### src/rtl/game_seq_pkg.sv
// Shared types and default constants for the game run controller.
package game_seq_pkg;

  typedef enum logic [1:0] {
    WAITING   = 2'd0,
    RUNNING   = 2'd1,
    CRASHED   = 2'd2,
    RESETTING = 2'd3
  } state_t;

  localparam int SPEED_SCALE        = 1024;   // speed fixed-point 1.0
  localparam int DEF_INIT_SPEED     = 6144;
  localparam int DEF_MAX_SPEED      = 13312;
  localparam int DEF_ACCEL          = 1;
  localparam int DEF_UPDATE_GAP     = 4;
  localparam int DEF_CLEAR_FRAMES   = 180;
  localparam int DEF_LOCKOUT_FRAMES = 30;
  localparam int PEND_MAX           = 63;     // limit of the 6-bit timer

  // Speed after an update covering t frames; the wide sum cannot wrap before the clamp.
  function automatic logic [14:0] speed_next(input logic [14:0] spd, input logic [5:0] t,
                                             input int accel, input int max_s);
    logic [20:0] w_sum;
    w_sum = {6'd0, spd} + 21'(accel) * {15'd0, t};
    return (w_sum > 21'(max_s)) ? 15'(max_s) : w_sum[14:0];
  endfunction

endpackage

### src/rtl/game_sequencer_update_pacer.sv
// Collects frame ticks and releases them as update strobes spaced at least GAP cycles apart.
module update_pacer
  import game_seq_pkg::*;
#(
  parameter int GAP = DEF_UPDATE_GAP
) (
  input  logic       i_clk,
  input  logic       i_rst,
  input  logic       i_en,     // ticks only count while enabled
  input  logic       i_flush,  // drops pending frames and the gap, suppresses issue
  input  logic       i_tick,
  output logic       o_update,
  output logic [5:0] o_timer
);

  logic [5:0] r_pend;
  logic [7:0] r_gap;
  logic       w_issue;
  logic       w_tick;

  assign w_tick   = i_en & i_tick;
  assign w_issue  = i_en & ~i_flush & (r_pend != 6'd0) & (r_gap == 8'd0);
  assign o_update = w_issue;
  assign o_timer  = w_issue ? r_pend : 6'd0;

  // Pending frame count and spacing counter; a tick in the issue cycle starts the next batch.
  always_ff @(posedge i_clk) begin
    if (i_rst || i_flush) begin
      r_pend <= 6'd0;
      r_gap  <= 8'd0;
    end else if (w_issue) begin
      r_pend <= w_tick ? 6'd1 : 6'd0;
      r_gap  <= 8'(GAP - 1);
    end else begin
      if (w_tick && r_pend != 6'(PEND_MAX)) r_pend <= r_pend + 6'd1;
      if (r_gap != 8'd0) r_gap <= r_gap - 8'd1;
    end
  end

endmodule

### src/rtl/game_sequencer.sv
// Run controller: game FSM, paced horizon updates, speed ramp, obstacle delay, restart lockout.
// Optional macro GAME_SEQ_ACCEL_EN enables the speed ramp; otherwise speed stays at INIT_SPEED.
module game_sequencer
  import game_seq_pkg::*;
#(
  parameter int INIT_SPEED     = DEF_INIT_SPEED,
  parameter int UPDATE_GAP     = DEF_UPDATE_GAP,
  parameter int CLEAR_FRAMES   = DEF_CLEAR_FRAMES,
  parameter int LOCKOUT_FRAMES = DEF_LOCKOUT_FRAMES
`ifdef GAME_SEQ_ACCEL_EN
  ,
  parameter int MAX_SPEED      = DEF_MAX_SPEED,
  parameter int ACCEL          = DEF_ACCEL
`endif
) (
  input  logic        i_clk,
  input  logic        i_rst,
  input  logic        i_frame_tick,
  input  logic        i_start_req,
  input  logic        i_crash_in,
  input  logic        i_restart_req,
  output logic        o_start,
  output logic        o_crash,
  output logic        o_update,
  output logic [5:0]  o_timer,
  output logic [14:0] o_speed,
  output logic        o_has_obstacles,
  output logic        o_game_rst
);

  state_t     r_state, w_next;
  logic [7:0] r_clr;
  logic [7:0] r_lock;
  logic       w_flush;
  logic       w_reload;
  logic [8:0] w_clr_sum;

  assign w_reload = (r_state == RESETTING);
  assign w_flush  = ((r_state == RUNNING) & i_crash_in) | w_reload;

  // State register
  always_ff @(posedge i_clk) begin
    if (i_rst) r_state <= WAITING;
    else       r_state <= w_next;
  end

  // Next state and the start pulse
  always_comb begin
    w_next  = r_state;
    o_start = 1'b0;
    case (r_state)
      WAITING:   if (i_start_req) begin
                   w_next  = RUNNING;
                   o_start = 1'b1;
                 end
      RUNNING:   if (i_crash_in) w_next = CRASHED;
      CRASHED:   if (i_restart_req && r_lock == 8'(LOCKOUT_FRAMES)) w_next = RESETTING;
      RESETTING: w_next = WAITING;
      default:   w_next = WAITING;
    endcase
  end

  assign o_crash    = (r_state == CRASHED);
  assign o_game_rst = w_reload;

  update_pacer #(.GAP(UPDATE_GAP)) u_pacer (
    .i_clk    (i_clk),
    .i_rst    (i_rst),
    .i_en     (r_state == RUNNING),
    .i_flush  (w_flush),
    .i_tick   (i_frame_tick),
    .o_update (o_update),
    .o_timer  (o_timer)
  );

`ifdef GAME_SEQ_ACCEL_EN
  logic [14:0] r_speed;
  // Speed ramps by the frames each update covers, clamped at MAX_SPEED
  always_ff @(posedge i_clk) begin
    if (i_rst || w_reload) r_speed <= 15'(INIT_SPEED);
    else if (o_update)     r_speed <= speed_next(r_speed, o_timer, ACCEL, MAX_SPEED);
  end
  assign o_speed = r_speed;
`else
  assign o_speed = 15'(INIT_SPEED);
`endif

  assign w_clr_sum = {1'b0, r_clr} + {3'd0, o_timer};

  // Frames survived since start; obstacles are enabled once the runway is clear
  always_ff @(posedge i_clk) begin
    if (i_rst || w_reload) r_clr <= 8'd0;
    else if (o_update)     r_clr <= (w_clr_sum >= 9'(CLEAR_FRAMES)) ? 8'(CLEAR_FRAMES) : w_clr_sum[7:0];
  end

  assign o_has_obstacles = (r_clr == 8'(CLEAR_FRAMES));

  // Frames spent crashed; restart is only honoured after the lockout fills
  always_ff @(posedge i_clk) begin
    if (i_rst || w_reload) r_lock <= 8'd0;
    else if (r_state == CRASHED && i_frame_tick && r_lock != 8'(LOCKOUT_FRAMES))
      r_lock <= r_lock + 8'd1;
  end

endmodule

### config.mk
export PLATFORM = asap7
export DESIGN_NAME = game_sequencer
export DESIGN_NICKNAME = d
export VERILOG_FILES = /design/src/rtl/game_seq_pkg.sv /design/src/rtl/game_sequencer_update_pacer.sv /design/src/rtl/game_sequencer.sv
export SDC_FILE = /design/constraint.sdc
export NUM_CORES = 1
export LEC_CHECK = 0
export ABC_AREA = 0
export BUFFER_PORTS_ARGS = -buffer_cell BUFx2_ASAP7_75t_R
export CAP_MARGIN = 10
export CORE_ASPECT_RATIO = 2
export CORE_MARGIN = 1
export CORE_UTILIZATION = 45
export CORNER = BC
export CTS_CLUSTER_DIAMETER = 50
export DETAILED_ROUTE_END_ITERATION = 16
export GPL_TIMING_DRIVEN = 0
export PLACE_DENSITY_LB_ADDON = 0.25
export SYNTH_ARGS = -nofsm -noshare
export SYNTH_HDL_FRONTEND = slang
export SYNTH_SLANG_ARGS = --single-unit
export TNS_END_PERCENT = 5
### constraint.sdc
# times in ps, capacitances in fF
create_clock -name i_clk -period 329 [get_ports i_clk]
set_clock_uncertainty 5 [all_clocks]
set_input_delay 0 -clock i_clk [delete_from_list [all_inputs] [get_ports i_clk]]
set_output_delay 0 -clock i_clk [all_outputs]
set_load 1 [all_outputs]
# [Yosys cells after proc, flatten, opt, wreduce, memory -nomap -nowiden]
# Cells that the tools add are included.
# W data, S select, Z words.
[word_totals] romBits=0 register_bits=32 inputBits=6 ramBits=0 latchBits=0 n_memories=0 word_cells=55
[op_classes] reduce_logical=14 magnitude_cmp=1 bitwise=7 add_sub_neg=4 n_eq_ne=10 mux=13 n_shift=0 mul=0 n_div=0
[op_table] op="$mux W6" count=3
[op_table] op="$mux W2" count=5
[op_table] op="$add A8 B6 Y9" count=1
[op_table] op="$ge A9 B8 Y1 const B" count=1
[op_table] op="$add A8 B1 Y8 const B" count=1
[op_table] op="$eq A8 B5 Y1 const B" count=1
[op_table] op="$eq A8 B8 Y1 const B" count=1
[op_table] op="$logic_not A8 Y1" count=1
[op_table] op="$mux W8" count=1
[op_table] op="$ne A8 B5 Y1 const B" count=1
[op_table] op="$pmux W2 S4" count=1
[op_table] op="$reduce_bool A8 Y1" count=1
[op_table] op="$sub A8 B1 Y8 const B" count=1
[op_table] op="$add A6 B1 Y6 const B" count=1
[op_table] op="$ne A6 B6 Y1 const B" count=1
[op_table] op="$reduce_bool A6 Y1" count=1
[op_table] op="$and A1 B1 Y1" count=5
[op_table] op="$eq A2 B2 Y1 const B" count=2
[op_table] op="$logic_and A1 B1 Y1" count=4
[op_table] op="$ne A2 B2 Y1 const B" count=2
[op_table] op="$reduce_bool A2 Y1" count=2
[op_table] op="$mux W1" count=3
[op_table] op="$reduce_and A3 Y1" count=1
[op_table] op="$eq A2 B1 Y1 const B" count=1
[op_table] op="other kinds (6)" count=7

# [Depth between registers and ports, before layout]
# Gate-level depths: netlist of run 1.
[logic_depth] ltp_word=11 depth_mapped=13 mapped_depth_nobuf=10

# [Hierarchy]
# A second synthesis of run 1 with hierarchy kept.
[unflattened] cells_unflattened=254 area_unflattened_um2=32.149
[modules_own_cells] mod="game_sequencer" area_per_inst_um2=20.456 seq_area_each_um2=5.249 cells_each=166 instances=1
[modules_own_cells] mod="update_pacer" area_per_inst_um2=11.693 seq_area_each_um2=4.082 cells_each=88 instances=1

# [Worst setup path after synthesis of run 1]
# No wires, ideal clock.
[synth_path] path_kind="flip-flop to flip-flop" start="register u_pacer.r_gap[4]" end="register r_clr[0]" t_arrival_ps=311.6 path_slack_ps=-2.8 setup_time_ps=15.2 path_stages_with_launch=11 period_less_slack_ps=331.8 path_cell_list="DFFHQNx1 > AND4x1 > NAND2x2 > OR3x4 > BUFx2 > NOR2x1 > FAx1 > AOI211x1 > AO21x2 > NAND3x2 > OA211x2"
[synth_via] elab_chain_len=6
[synth_lines] item="start, declared" line_no="game_sequencer_update_pacer.sv:17" rtl="logic [7:0] r_gap;"
[synth_lines] item="start signal, assigned" line_no="game_sequencer_update_pacer.sv:33" rtl="r_gap <= 8'(GAP - 1);"
[synth_lines] item="start signal, assigned" line_no="game_sequencer_update_pacer.sv:36" rtl="if (r_gap != 8'd0) r_gap <= r_gap - 8'd1;"
[synth_lines] item="$logic_not A8 Y1" line_no="game_sequencer_update_pacer.sv:22" rtl="assign w_issue = i_en & ~i_flush & (r_pend != 6'd0) & (r_gap == 8'd0);"
[synth_lines] item="$and A1 B1 Y1" line_no="game_sequencer_update_pacer.sv:22"
[synth_lines] item="$mux W6" line_no="game_sequencer_update_pacer.sv:24" rtl="assign o_timer = w_issue ? r_pend : 6'd0;"
[synth_lines] item="net o_timer[2]" line_no="game_sequencer.sv:25" rtl="output logic [5:0] o_timer,"
[synth_lines] item="$add A8 B6 Y9" line_no="game_sequencer.sv:88" rtl="assign w_clr_sum = {1'b0, r_clr} + {3'd0, o_timer};"
[synth_lines] item="$ge A9 B8 Y1" line_no="game_sequencer.sv:93" rtl="else if (o_update) r_clr <= (w_clr_sum >= 9'(CLEAR_FRAMES)) ? 8'(CLEAR_FRAMES) : w_clr_sum[7:0];"
[synth_lines] item="$mux W8" line_no="game_sequencer.sv:93"
[synth_lines] item="end signal, assigned" line_no="game_sequencer.sv:93"
[synth_lines] item="end, declared" line_no="game_sequencer.sv:32" rtl="logic [7:0] r_clr;"
# The timed path passes the listed nets, and every way through them passes these cells.
# A chain may end at the register's enable or synchronous reset.

# [Final worst setup path of run 1]
[layout_path] start="register u_pacer.r_gap[1]" end="register r_clr[1]"
[layout_via] elab_chain_len=6
[layout_lines] item="$logic_not A8 Y1 *" line_no="game_sequencer_update_pacer.sv:22"
[layout_lines] item="$and A1 B1 Y1 *" line_no="game_sequencer_update_pacer.sv:22"
[layout_lines] item="$mux W6" line_no="game_sequencer_update_pacer.sv:24"
[layout_lines] item="$add A8 B6 Y9" line_no="game_sequencer.sv:88"
[layout_lines] item="$ge A9 B8 Y1" line_no="game_sequencer.sv:93"
[layout_lines] item="$mux W8" line_no="game_sequencer.sv:93"
# Every way passes the cells marked *; elsewhere a longest branch is shown, timed or not.

==> results of run 1 <==
cell type report:
type | count | area (sq um) | area share (%)
multi-input cells | 163 | 18.2 | 49.0
repair buffers | 30 | 2.22 | 5.96
clock buffers | 8 | 1.09 | 2.94
flip-flops and latches | 32 | 9.35 | 25.1
plain buffers | 26 | 2.27 | 6.12
inverters | 18 | 0.860 | 2.31
tie cells | 15 | 0.656 | 1.76
well taps | 86 | 2.51 | 6.74
cells by family after synthesis:
| family | after synthesis | synth area share, % |
|---|---|---|
| adder cells (fa/ha/maj) | 8 | 3.64 |
| AND/OR/NAND/NOR | 98 | 30.5 |
| flip-flops | 32 | 30.2 |
| XOR/XNOR | 17 | 8.98 |
| AO/OA/AOI/OAI | 40 | 16.0 |
| buffers and inverters | 45 | 10.4 |
| other | 2 | 0.284 |
per-stage QoR:
stage | utilization (%) | cells | TNS (ps) | instance area, sq um | hold slack [ps]
6_report | 55.4 | 378 | 0 | 37.2 | 0.931
5_1_grt | 55.4 | 378 | 0 | 37.2 | 0.531
4_1_cts | 55.4 | 378 | 0 | 37.2 | 0.764
3_5_place_dp | 52.4 | 357 | -87.0 | 35.1 | 20.5
3_3_place_gp | 52.4 | 357 | -84.0 | 35.1 | 20.0
2_1_floorplan | - | 255 | 0 | 31.4 | 1.31
routing by layer:
layer | routed length [um] | vias to the layer above
M7 | 0 | -
M6 | 0 | 0
M5 | 21 | 0
M4 | 37 | 25
M3 | 268 | 94
M2 | 192 | 1092
M1 | - | 886
cells in the final DEF (no fill, tap or decap), types with 7 or more instances in the layout:
cell	n
AND3x1	16
AND2x2	15
NAND2x1	13
NOR2x1	12
OA21x2	9
DFFHQNx1	31
BUFx2	48
OR2x2	13
INVx1	17
XNOR2x2	9
TIELOx1	13
AOI21x1	8
MAJx2	7
worst min-delay path by stage:
stage / to / slack, ps / cells past startpoint
final: r_lock[4] / 0.9 / 4
after floorplan: u_pacer.r_gap[7] / 1 / 2
after global placement: u_pacer.r_gap[7] / 20 / 3
after detailed placement: u_pacer.r_gap[7] / 20 / 3
after CTS: r_lock[4] / 0.8 / 4
after global routing: r_clr[0] / 0.5 / 4
synthesized netlist by cell type (2+ instances only):
| cell type | n | area share (%) |
|---|---|---|
| DFFHQNx1 | 32 | 30 |
| XNOR2x1 | 3 | 1.7 |
| OA21x2 | 9 | 3.0 |
| INVx1 | 17 | 2.4 |
| OA31x2 | 3 | 2.1 |
| AO21x1 | 3 | 0.85 |
| AOI21x1 | 8 | 3.0 |
| NOR2x1 | 12 | 3.4 |
| OR3x2 | 2 | 0.66 |
| AND2x2 | 15 | 4.3 |
| MAJx2 | 7 | 3.0 |
| XNOR2x2 | 9 | 4.7 |
| AND3x1 | 16 | 4.5 |
| AND5x1 | 2 | 0.76 |
| OAI21x1 | 5 | 1.9 |
| OR2x2 | 13 | 3.7 |
| OR3x1 | 4 | 1.1 |
| OR4x2 | 3 | 1.1 |
| AND4x2 | 2 | 0.76 |
| BUFx6f | 5 | 2.4 |
| AND4x1 | 3 | 0.99 |
| XOR2x2 | 5 | 2.6 |
| OA211x2 | 4 | 1.5 |
| OR4x1 | 5 | 1.7 |
| NAND2x1 | 13 | 3.7 |
| BUFx2 | 21 | 5.0 |
| AO21x2 | 2 | 0.66 |
| AO32x1 | 2 | 0.76 |
| OR5x1 | 3 | 1.1 |
what timing repair did:
item / in CTS / in global routing
setup endpoints to repair: 6 / 3
endpoints found under the hold margin: 20 / 0
pin swaps: 1 / 1
setup buffers: 1 / 1
hold buffers: 12 / 0
state kept, by name, summed over array words and instances, names as in the netlist:
| register | count |
|---|---|
| r_clr | 8 |
| r_lock | 8 |
| r_state | 2 |
| u_pacer.r_gap | 8 |
| u_pacer.r_pend | 6 |
where the power goes:
part | internal, mW | switching [mW]
clock network | 0.0843 | 0.0522
registers | 0.155 | 0.00488
logic | 0.0376 | 0.0417
total | 0.277 | 0.0987
worst max-delay path, delay by kind of cell (launching register included):
family                     cells  cell delay [ps]
DFF                            1               47
AOI/OAI and AO/OA              3               59
adders and majority gates      1               29
and+or+nand+nor                5              135
buffers and inverters          1               19
==> results.ini, run 1 <==
[final_layout]
fin_nets = 298
antennaDiodeCount = 0
n_fill_cell = 364
drive_above_1_share_pct = 50.0
area_growth_pct = 20.6

[power_and_ir_drop]
powerDensity_nw_per_um2 = 10100
leakagePower_nw = 25.2
finalPower_uw = 376
ir_drop_mv = 7.48

[die]
die_h_um = 13.7
die_area_sq_um = 108
io_pins = 32
die_w_um = 7.85
rows = 43
core_sq_um = 67.1
start_util_pct = 46.0

[clock_network]
cts_tree = built
numCtsBuffers = 5
cts.htree.levels = 2
cts_max_path_buffers = 2
clock_sinks = 32
ctsResizeCount = 0
clock_latency_ps = 41
cts_root_buf = BUFx4
clkTransAtPathRegs_ps = 16

[drt]
drt_iter0_markers = 46
post_drt_wl_per_cell_um = 1.38
totalWireLength_um = 520
drc = 0
drtAntennaViolNets = 0
routed_via_density = 5.55
num_vias = 2097
drt_pass1_iterations = 4

[synthesis]
ys_types = 43
synth-seq-area-share_pct = 30.2
syn-instance-count = 242
yosysWarnings = 1
synth_area_sq_um = 30.9
synth-seq-cells = 32
ys_async_sr_fraction_pct = 0
syn_avg_cell_area_sq_um = 0.127
synth_ff_type = DFFHQNx1

[worst_setup_path]
crit_path_cell_trace = AND4x2 -> NAND2x2 -> OR3x4 -> NOR2x1 -> FAx1 -> BUFx3 -> AOI211x1 -> AO21x2 -> NAND3x2 -> OA211x2
rr_worst_depth = 10
crit_end = r_clr[1]
critical_path.startpoint = u_pacer.r_gap[1]
worstReg2RegStart = u_pacer.r_gap[1]
slowest_delay_ps = 47
slowest_stage = DFFHQNx1
critPathLaunchType = flop
cp.arrival_ps = 336
path_max_fanout = 13
end_kind = flop
required_ps = 357
rrSetupSlack_ps = 21
crit_type = flop to flop
reg2reg_to = r_clr[1]

[sta]
grt_setup_unrepaired = false
finalCritPeriodShare_pct = 93.6
drv_slew = 0
tightest_slew_ps = 47.1
hold_viol = 0
finalSetupViolCount = 0
worst_slack_ps = 21.0
timing.fmax_ghz = 3.25
fin_crit_ps = 308
relSlewSlack_pct = 85.3

[global_routing]
use_m2_pct = 13.3
grt_max_degree = 11
gr-usage-m4_pct = 2.35
grtUsageTotal_pct = 6.44
busiest_layer = M2
grt_pass1_vias = 1986
grt_pass1_wl_um = 889
m3_usage_pct = 12.8
overflow = 0

[worst_hold_path]
hp-start = i_rst
worstHoldPathType = primary input to flop

[job]
drv_cap = 0

[placement]
port_buffers = 16
dp_slack_ps = -23.0
hpwl_um = 407
place.gp.congestion = 0.503

[outcome]
status = finished, final reports clean

No activity file was read; power rests on OpenSTA's default activity.
==> run 2: changes to the inputs <==
- ABC_AREA: 0 -> 1
==> run 2 against run 1 <==
  * Worst hold slack improved by 2.1 ps
  * Clock power fell by 16%
  * Critical path type unchanged
  * Area after synthesis rose by 11%
  * Sequential share of layout area fell by 3.2 points
  * Largest power group is now combinational logic
  * Largest cell class unchanged
  * First-iteration DRC count fell by 24%
==> results.ini, run 2 <==
[worst_setup_path]
crit_type = flop to flop
reg2reg_to = r_clr[3]
rrSetupSlack_ps = 11  ; -10 ps
end_kind = flop
critPathLaunchType = flop
rr_worst_depth = 16  ; +6
worstReg2RegStart = u_pacer.r_gap[1]
cp.arrival_ps = 342  ; +5 ps
required_ps = 352  ; -5 ps
path_max_fanout = 6  ; -7

[clock_network]
numCtsBuffers = 5  ; unchanged
clkTransAtPathRegs_ps = 16  ; about the same
clock_latency_ps = 41  ; about the same
cts_root_buf = BUFx4
cts_max_path_buffers = 2  ; unchanged
clock_sinks = 32  ; unchanged
cts_tree = built
cts.htree.levels = 2  ; unchanged

[synthesis]
ys_top_cells_by_area = DFFHQNx1 27%, NOR2x1 8.7%, NAND2x1 6.4%
synth-seq-cells = 32  ; unchanged
ys_types = 30  ; -30%
syn_avg_cell_area_sq_um = 0.116  ; -8.9%
synth_area_sq_um = 34.4  ; +11%
synthMostInstantiatedCell = INVx1
syn-instance-count = 296  ; +22%
yosysWarnings = 1  ; unchanged
synth_top_area_cell = DFFHQNx1
synth_ff_type = DFFHQNx1
ys_async_sr_fraction_pct = 0  ; unchanged
synth-seq-area-share_pct = 27.2  ; -3.1 points
yosys-top-cells-count = 43 x INVx1, 34 x NOR2x1, 32 x DFFHQNx1, 25 x NAND2x1, 23 x AND3x1
yosysTopAreaCellShare_pct = 27.2  ; -3.1 points

[worst_hold_path]
worstHoldPathType = primary input to flop
hp-start = i_frame_tick
whs_endpoint = r_lock[0]
hold_depth = 6  ; +2

[drt]
m2Wirelength_um = 193  ; +0.52%
drt_pass1_iterations = 2  ; -2
totalWireLength_um = 656  ; +26%
route.m3.wl_um = 405  ; +51%
m4_length_um = 35  ; -5.4%
drtAntennaViolNets = 0  ; unchanged
num_vias = 2424  ; +16%
dr.max_layer_used = M5
drt_iter0_markers = 35  ; -24%
routed_via_density = 5.36  ; -3.3%
post_drt_wl_per_cell_um = 1.45  ; +5.5%
drc = 0  ; unchanged

[die]
die_w_um = 8.18  ; +4.1%
rows = 45  ; +4.7%
io_pins = 32  ; unchanged
die_area_sq_um = 117  ; +9.1%
start_util_pct = 46.4  ; +0.36 points
die_h_um = 14.4  ; +4.7%
core_sq_um = 74.1  ; +11%

[job]
drv_cap = 0  ; unchanged

[sta]
finalSetupViolCount = 0  ; unchanged
tightest_slew_ps = 75.2  ; +28.1 ps
drv_slew = 0  ; unchanged
hold_viol = 0  ; unchanged
finalCritPeriodShare_pct = 96.8  ; +3.2 points
worst_slack_ps = 10.6  ; -10.4 ps
fin_crit_ps = 318  ; +10.4 ps
relSlewSlack_pct = 76.5  ; -8.8 points
timing.fmax_ghz = 3.14  ; -3.3%
fin_setup_tns_ps = 0  ; unchanged

[final_layout]
antennaDiodeCount = 0  ; unchanged
drive_above_1_share_pct = 36.2  ; -14 points
layout_common_cells = 43 x INVx1, 43 x BUFx2, 33 x NOR2x1, 30 x DFFHQNx1, 25 x NAND2x1
area_growth_pct = 24.0
fin_nets = 368  ; +23%
reg_top3 = r_clr: 8 flops, r_lock: 8 flops, u_pacer.r_gap: 8 flops

[placement]
hpwl_um = 531  ; +30%
port_buffers = 16  ; unchanged
dp_slack_ps = -36.7  ; -13.7 ps
place.gp.congestion = 0.510  ; +1.3%

[outcome]
status = finished, final reports clean

[global_routing]
overflow = 0  ; unchanged
grtUsageTotal_pct = 7.26  ; +0.81 points
grt_pass1_vias = 2395  ; +21%
grt_pass1_wl_mm = 1.06  ; +20%
grt_max_degree = 11  ; unchanged

[power_and_ir_drop]
powerDensity_nw_per_um2 = 12400  ; +23%
ir_drop_mv = 4.19  ; -44%
leakagePower_nw = 27.8  ; +10%

[run 2: cell types whose count changed after synthesis, sizes merged, moves of 8 or more]
cell and delta:
OR2 -13, AO21 +12, AOI21 +8, INV +27
BUF -10, OAI21 +8, NOR2 +29, XNOR2 -11
NAND2 +17
[run 2: critical path, cell delays in order (launching register included)]
cell	delay [ps]
DFFHQNx2	47
NAND2x2	13
NOR2x2	16
NAND2x2	17
NOR2x2	18
NAND2x2	17
NOR2x2	11
NAND2x2	19
OAI21x1	14
FAx1	30
BUFx3	18
OAI21x1	9
NAND2x1	11
OAI21x1	9
AOI21x1	22
NAND2x1	11
AOI21x1	10
[run 2: per-layer routing]
metal | track usage, % | up-vias
M4 | 2.12 | 17
M1 | - | 1050
M7 | 0 | -
M5 | 2.83 | 0
M3 | 18.5 | 84
M2 | 11.0 | 1273
M6 | 0 | 0
[run 2: cell type report]
type	instances	area (sq um)
Sequential cell	32	9.36
Buffer	17	1.25
Tap cell	90	2.62
Clock buffer	8	0.889
Inverter	45	2.00
Fill cell	447	31.5
Timing Repair Buffer	45	3.69
Tie cell	15	0.656
Multi-Input combinational cell	200	22.1
[run 2: how the worst max path moves through the flow]
stage	startpoint	to	slack (ps)	depth (start not counted)
after floorplan	u_pacer.r_gap[1]	r_clr[0]	0.4	14
after global placement	u_pacer.r_gap[1]	r_clr[1]	-35	14
after detailed placement	u_pacer.r_gap[1]	r_clr[1]	-37	14
after CTS	u_pacer.r_gap[1]	r_clr[3]	0.7	16
after global routing	u_pacer.r_gap[0]	r_clr[3]	-1	16
final	u_pacer.r_gap[1]	r_clr[3]	11	16
[run 2: repair_timing]
item	4_1_cts	5_1_grt
hold endpoints to repair	10	0
setup endpoints to repair	6	3
gates resized for setup	0	4
hold buffers	9	0
pin swaps	4	4
setup buffers	8	12
gates cloned	0	0
[run 2: kinds of logic (layout without fill, tap and decap cells)]
| group | Yosys count | after routing | share of synthesized area (%) |
|---|---|---|---|
| AO/OA/AOI/OAI | 67 | 67 | 21.0 |
| flip-flops | 32 | 32 | 27.2 |
| other | 2 | 15 | 0.255 |
| XOR/XNOR | 13 | 13 | 6.11 |
| AND/OR/NAND/NOR | 119 | 119 | 35.5 |
| adder cells (fa/ha/maj) | 1 | 1 | 0.594 |
| buffers and inverters | 62 | 115 | 9.46 |
[run 2: power breakdown]
group / internal [mW] / switching [mW]
Clock: 0.0644 / 0.0500
Sequential: 0.178 / 0.0168
Combinational: 0.0946 / 0.125
Total: 0.337 / 0.192
[run 2: per-stage QoR]
step | cells | util, % | power [mW] | cell area, sq um | hold WS (ps)
final | 452 | 57.5 | 0.529 | 42.6 | 3.06
after global routing | 452 | 57.5 | 0.547 | 42.6 | 4.54
after CTS | 440 | 55.5 | 0.503 | 41.1 | 2.41
after detailed placement | 415 | 52.4 | 0.382 | 38.9 | 16.4
after global placement | 415 | 52.4 | 0.381 | 38.9 | 16.2
after floorplan | 309 | - | 0.366 | 35.1 | 1.09
==> run 3: changes to the inputs <==
- CELL_PAD_IN_SITES_DETAIL_PLACEMENT: default -> 0
- CELL_PAD_IN_SITES_GLOBAL_PLACEMENT: default -> 1
- CORE_UTILIZATION: 45 -> 41
==> run 3 against run 2 <==
  * Register-to-register slack hardly changed
  * Power is 3.2% lower
  * Via count increased by 0.41%
==> results.ini, run 3 (synthesis results as in run 2) <==
[die]
rows = 47  ; +4.4%
start_util_pct = 42.1  ; -4.2 points
die_h_um = 14.9  ; +4.1%
core_sq_um = 81.5  ; +10%
io_pins = 32  ; unchanged
die_w_um = 8.47  ; +3.6%
die_area_sq_um = 127  ; +7.8%

[final_layout]
drive_above_1_share_pct = 37.1  ; +0.87 points
fin_nets = 373  ; +1.4%
design_area_sq_um = 42.8  ; +0.38%
layout_common_cells = 43 x INVx1, 42 x BUFx2, 33 x NOR2x1, 28 x DFFHQNx1, 27 x BUFx3
layout_commonest_cell = INVx1
area_growth_pct = 24.5
reg_top3 = r_clr: 8 flops, r_lock: 8 flops, u_pacer.r_gap: 8 flops
antennaDiodeCount = 0  ; unchanged

[drt]
totalWireLength_um = 689  ; +5.0%
num_vias = 2434  ; +0.41%
post_drt_wl_per_cell_um = 1.49  ; +3.0%
m4_length_um = 41  ; +17%
drt_iter0_markers = 18  ; -49%
drtAntennaViolNets = 0  ; unchanged
m2Wirelength_um = 202  ; +4.7%
route.m3.wl_um = 422  ; +4.2%
drt_pass1_iterations = 4  ; +2
routed_via_density = 5.28  ; -1.5%
drc = 0  ; unchanged

[worst_setup_path]
path_max_fanout = 6  ; unchanged
required_ps = 354  ; +2 ps
cp.arrival_ps = 343  ; about the same
crit_path_cell_trace = NAND2x1 -> NOR2x1 -> AOI21x1 -> NAND3x2 -> BUFx3 -> AND2x4 -> OAI21x1 -> FAx1 -> BUFx3 -> OAI21x1 -> NAND2x1 -> OAI21x1 -> AOI21x1 -> NAND2x1 -> AOI21x1
slowest_stage = DFFHQNx2
end_kind = flop
crit_family = compound AO/OA/AOI/OAI gates
rrSetupSlack_ps = 11  ; about the same
slowest_delay_ps = 50  ; +2 ps
critPathLaunchType = flop
crit_type = flop to flop
cp_num_buf_inv = 2  ; +1

[sta]
relSlewSlack_pct = 76.2  ; -0.28 points
finalCritPeriodShare_pct = 96.7  ; -0.12 points
hold_viol = 0  ; unchanged
timing.fmax_ghz = 3.14  ; +0.12%
finalSetupViolCount = 0  ; unchanged
drv_slew = 0  ; unchanged
worst_slack_ps = 11.0  ; +0.392 ps
tightest_slew_ps = 76.1  ; +0.888 ps
whs_ps = 2.20  ; -0.862 ps
fin_crit_ps = 318  ; -0.392 ps
grt_setup_unrepaired = true

[power_and_ir_drop]
p_seq_share_pct = 37.4  ; +0.6 points
clkPwrFrac_pct = 20.1  ; -1.5 points
p_sw_share_pct = 37.0  ; +0.74 points
finalPower_uw = 512  ; -3.2%
power.internal_uw = 322  ; -4.3%
ir_drop_mv = 2.85  ; -32%
leakagePower_nw = 28.4  ; +2.2%
comb_power_share_pct = 42.5  ; +0.9 points
powerDensity_nw_per_um2 = 12000  ; -3.5%
switchingPower_uw = 190  ; -1.2%

[global_routing]
use_m2_pct = 11.0  ; +0.015 points
grtUsageTotal_pct = 7.07  ; -0.19 points
grt_max_degree = 11  ; unchanged
overflow = 0  ; unchanged
m3_usage_pct = 17.5  ; -1.0 points
grt_pass1_vias = 2382  ; -0.54%
grt_pass1_wl_mm = 1.09  ; +2.4%
busiest_layer = M3
gr-usage-m4_pct = 2.18  ; +0.054 points

[job]
drv_cap = 0  ; unchanged

[placement]
port_buffers = 16  ; unchanged
placed_area_sq_um = 39.0  ; +0.30%
place.gp.congestion = 0.542  ; +6.2%
dp_slack_ps = -37.7  ; -0.975 ps
hpwl_um = 543  ; +2.4%

[clock_network]
numCtsBuffers = 5  ; unchanged
cts_max_path_buffers = 2  ; unchanged
cts_tree = built
clkTransAtPathRegs_ps = 15  ; about the same
clock_latency_ps = 41  ; about the same
cts.htree.levels = 2  ; unchanged
cts_root_buf = BUFx4
clock_sinks = 32  ; unchanged

[outcome]
status = finished, final reports clean

[worst_hold_path]
worstHoldPathType = primary input to flop

run 3: cell types whose count changed in the layout (fill, tap and decap cells not counted), sizes merged:
cell	previous run	this run
BUF	70	75
run 3: final timing paths:
kind / start / to / cells after the start
setup / recovery: u_pacer.r_pend[3] / r_clr[3] / 15
hold / removal: i_rst / r_lock[2] / 4
hold reg to reg: r_lock[0] / r_lock[0] / 2
setup reg to reg: u_pacer.r_pend[3] / r_clr[3] / 15
run 3: power by group through the flow:
stage                     logic (mW)  registers (mW)  clock network [mW]
after floorplan                0.165           0.200                   0
after global placement         0.179           0.202                   0
after detailed placement       0.180           0.202                   0
after CTS                      0.191           0.195               0.105
after global routing           0.228           0.192               0.109
final                          0.218           0.192               0.103
run 3: what timing repair did:
item                                    CTS  global route
hold buffers                              8             0
pin swaps                                 5            12
endpoints found under the hold margin     8             0
endpoints found under the setup margin    6             4
setup buffers                             8            18
resized for setup                         1             4
run 3: worst reg2reg max path, stage by stage, from the launching register on:
cell and delay [ps]:
DFFHQNx2 50, NAND2x1 16, NOR2x1 13, AOI21x1 34
NAND3x2 20, BUFx3 19, AND2x4 14, OAI21x1 14
FAx1 31, BUFx3 18, OAI21x1 9, NAND2x1 14
OAI21x1 9, AOI21x1 21, NAND2x1 12, AOI21x1 9
run 3: routing by layer:
layer / share of wire (%) / vias up
M4: 6.0 / 19
M6: 0 / 0
M2: 29 / 1273
M1: - / 1062
M5: 3.2 / 0
M3: 61 / 80
M7: 0 / -
run 3: through the flow:
stage                     setup TNS [ps]  cells  util [%]
after floorplan                        0    309         -
after global placement              -153    419      47.8
after detailed placement            -167    419      47.8
after CTS                              0    443      50.3
after global routing               -7.58    461      52.5
final                                  0    461      52.5
run 3: cell type report:
| class | count | area (sq um) |
|---|---|---|
| fill | 513 | 38.8 |
| tie | 15 | 0.656 |
| multi-input combinational | 200 | 21.9 |
| buffer | 17 | 1.25 |
| inverter | 45 | 2.00 |
| tap | 94 | 2.74 |
| sequential | 32 | 9.39 |
| clock buffer | 8 | 0.773 |
| timing repair buffer | 50 | 4.02 |
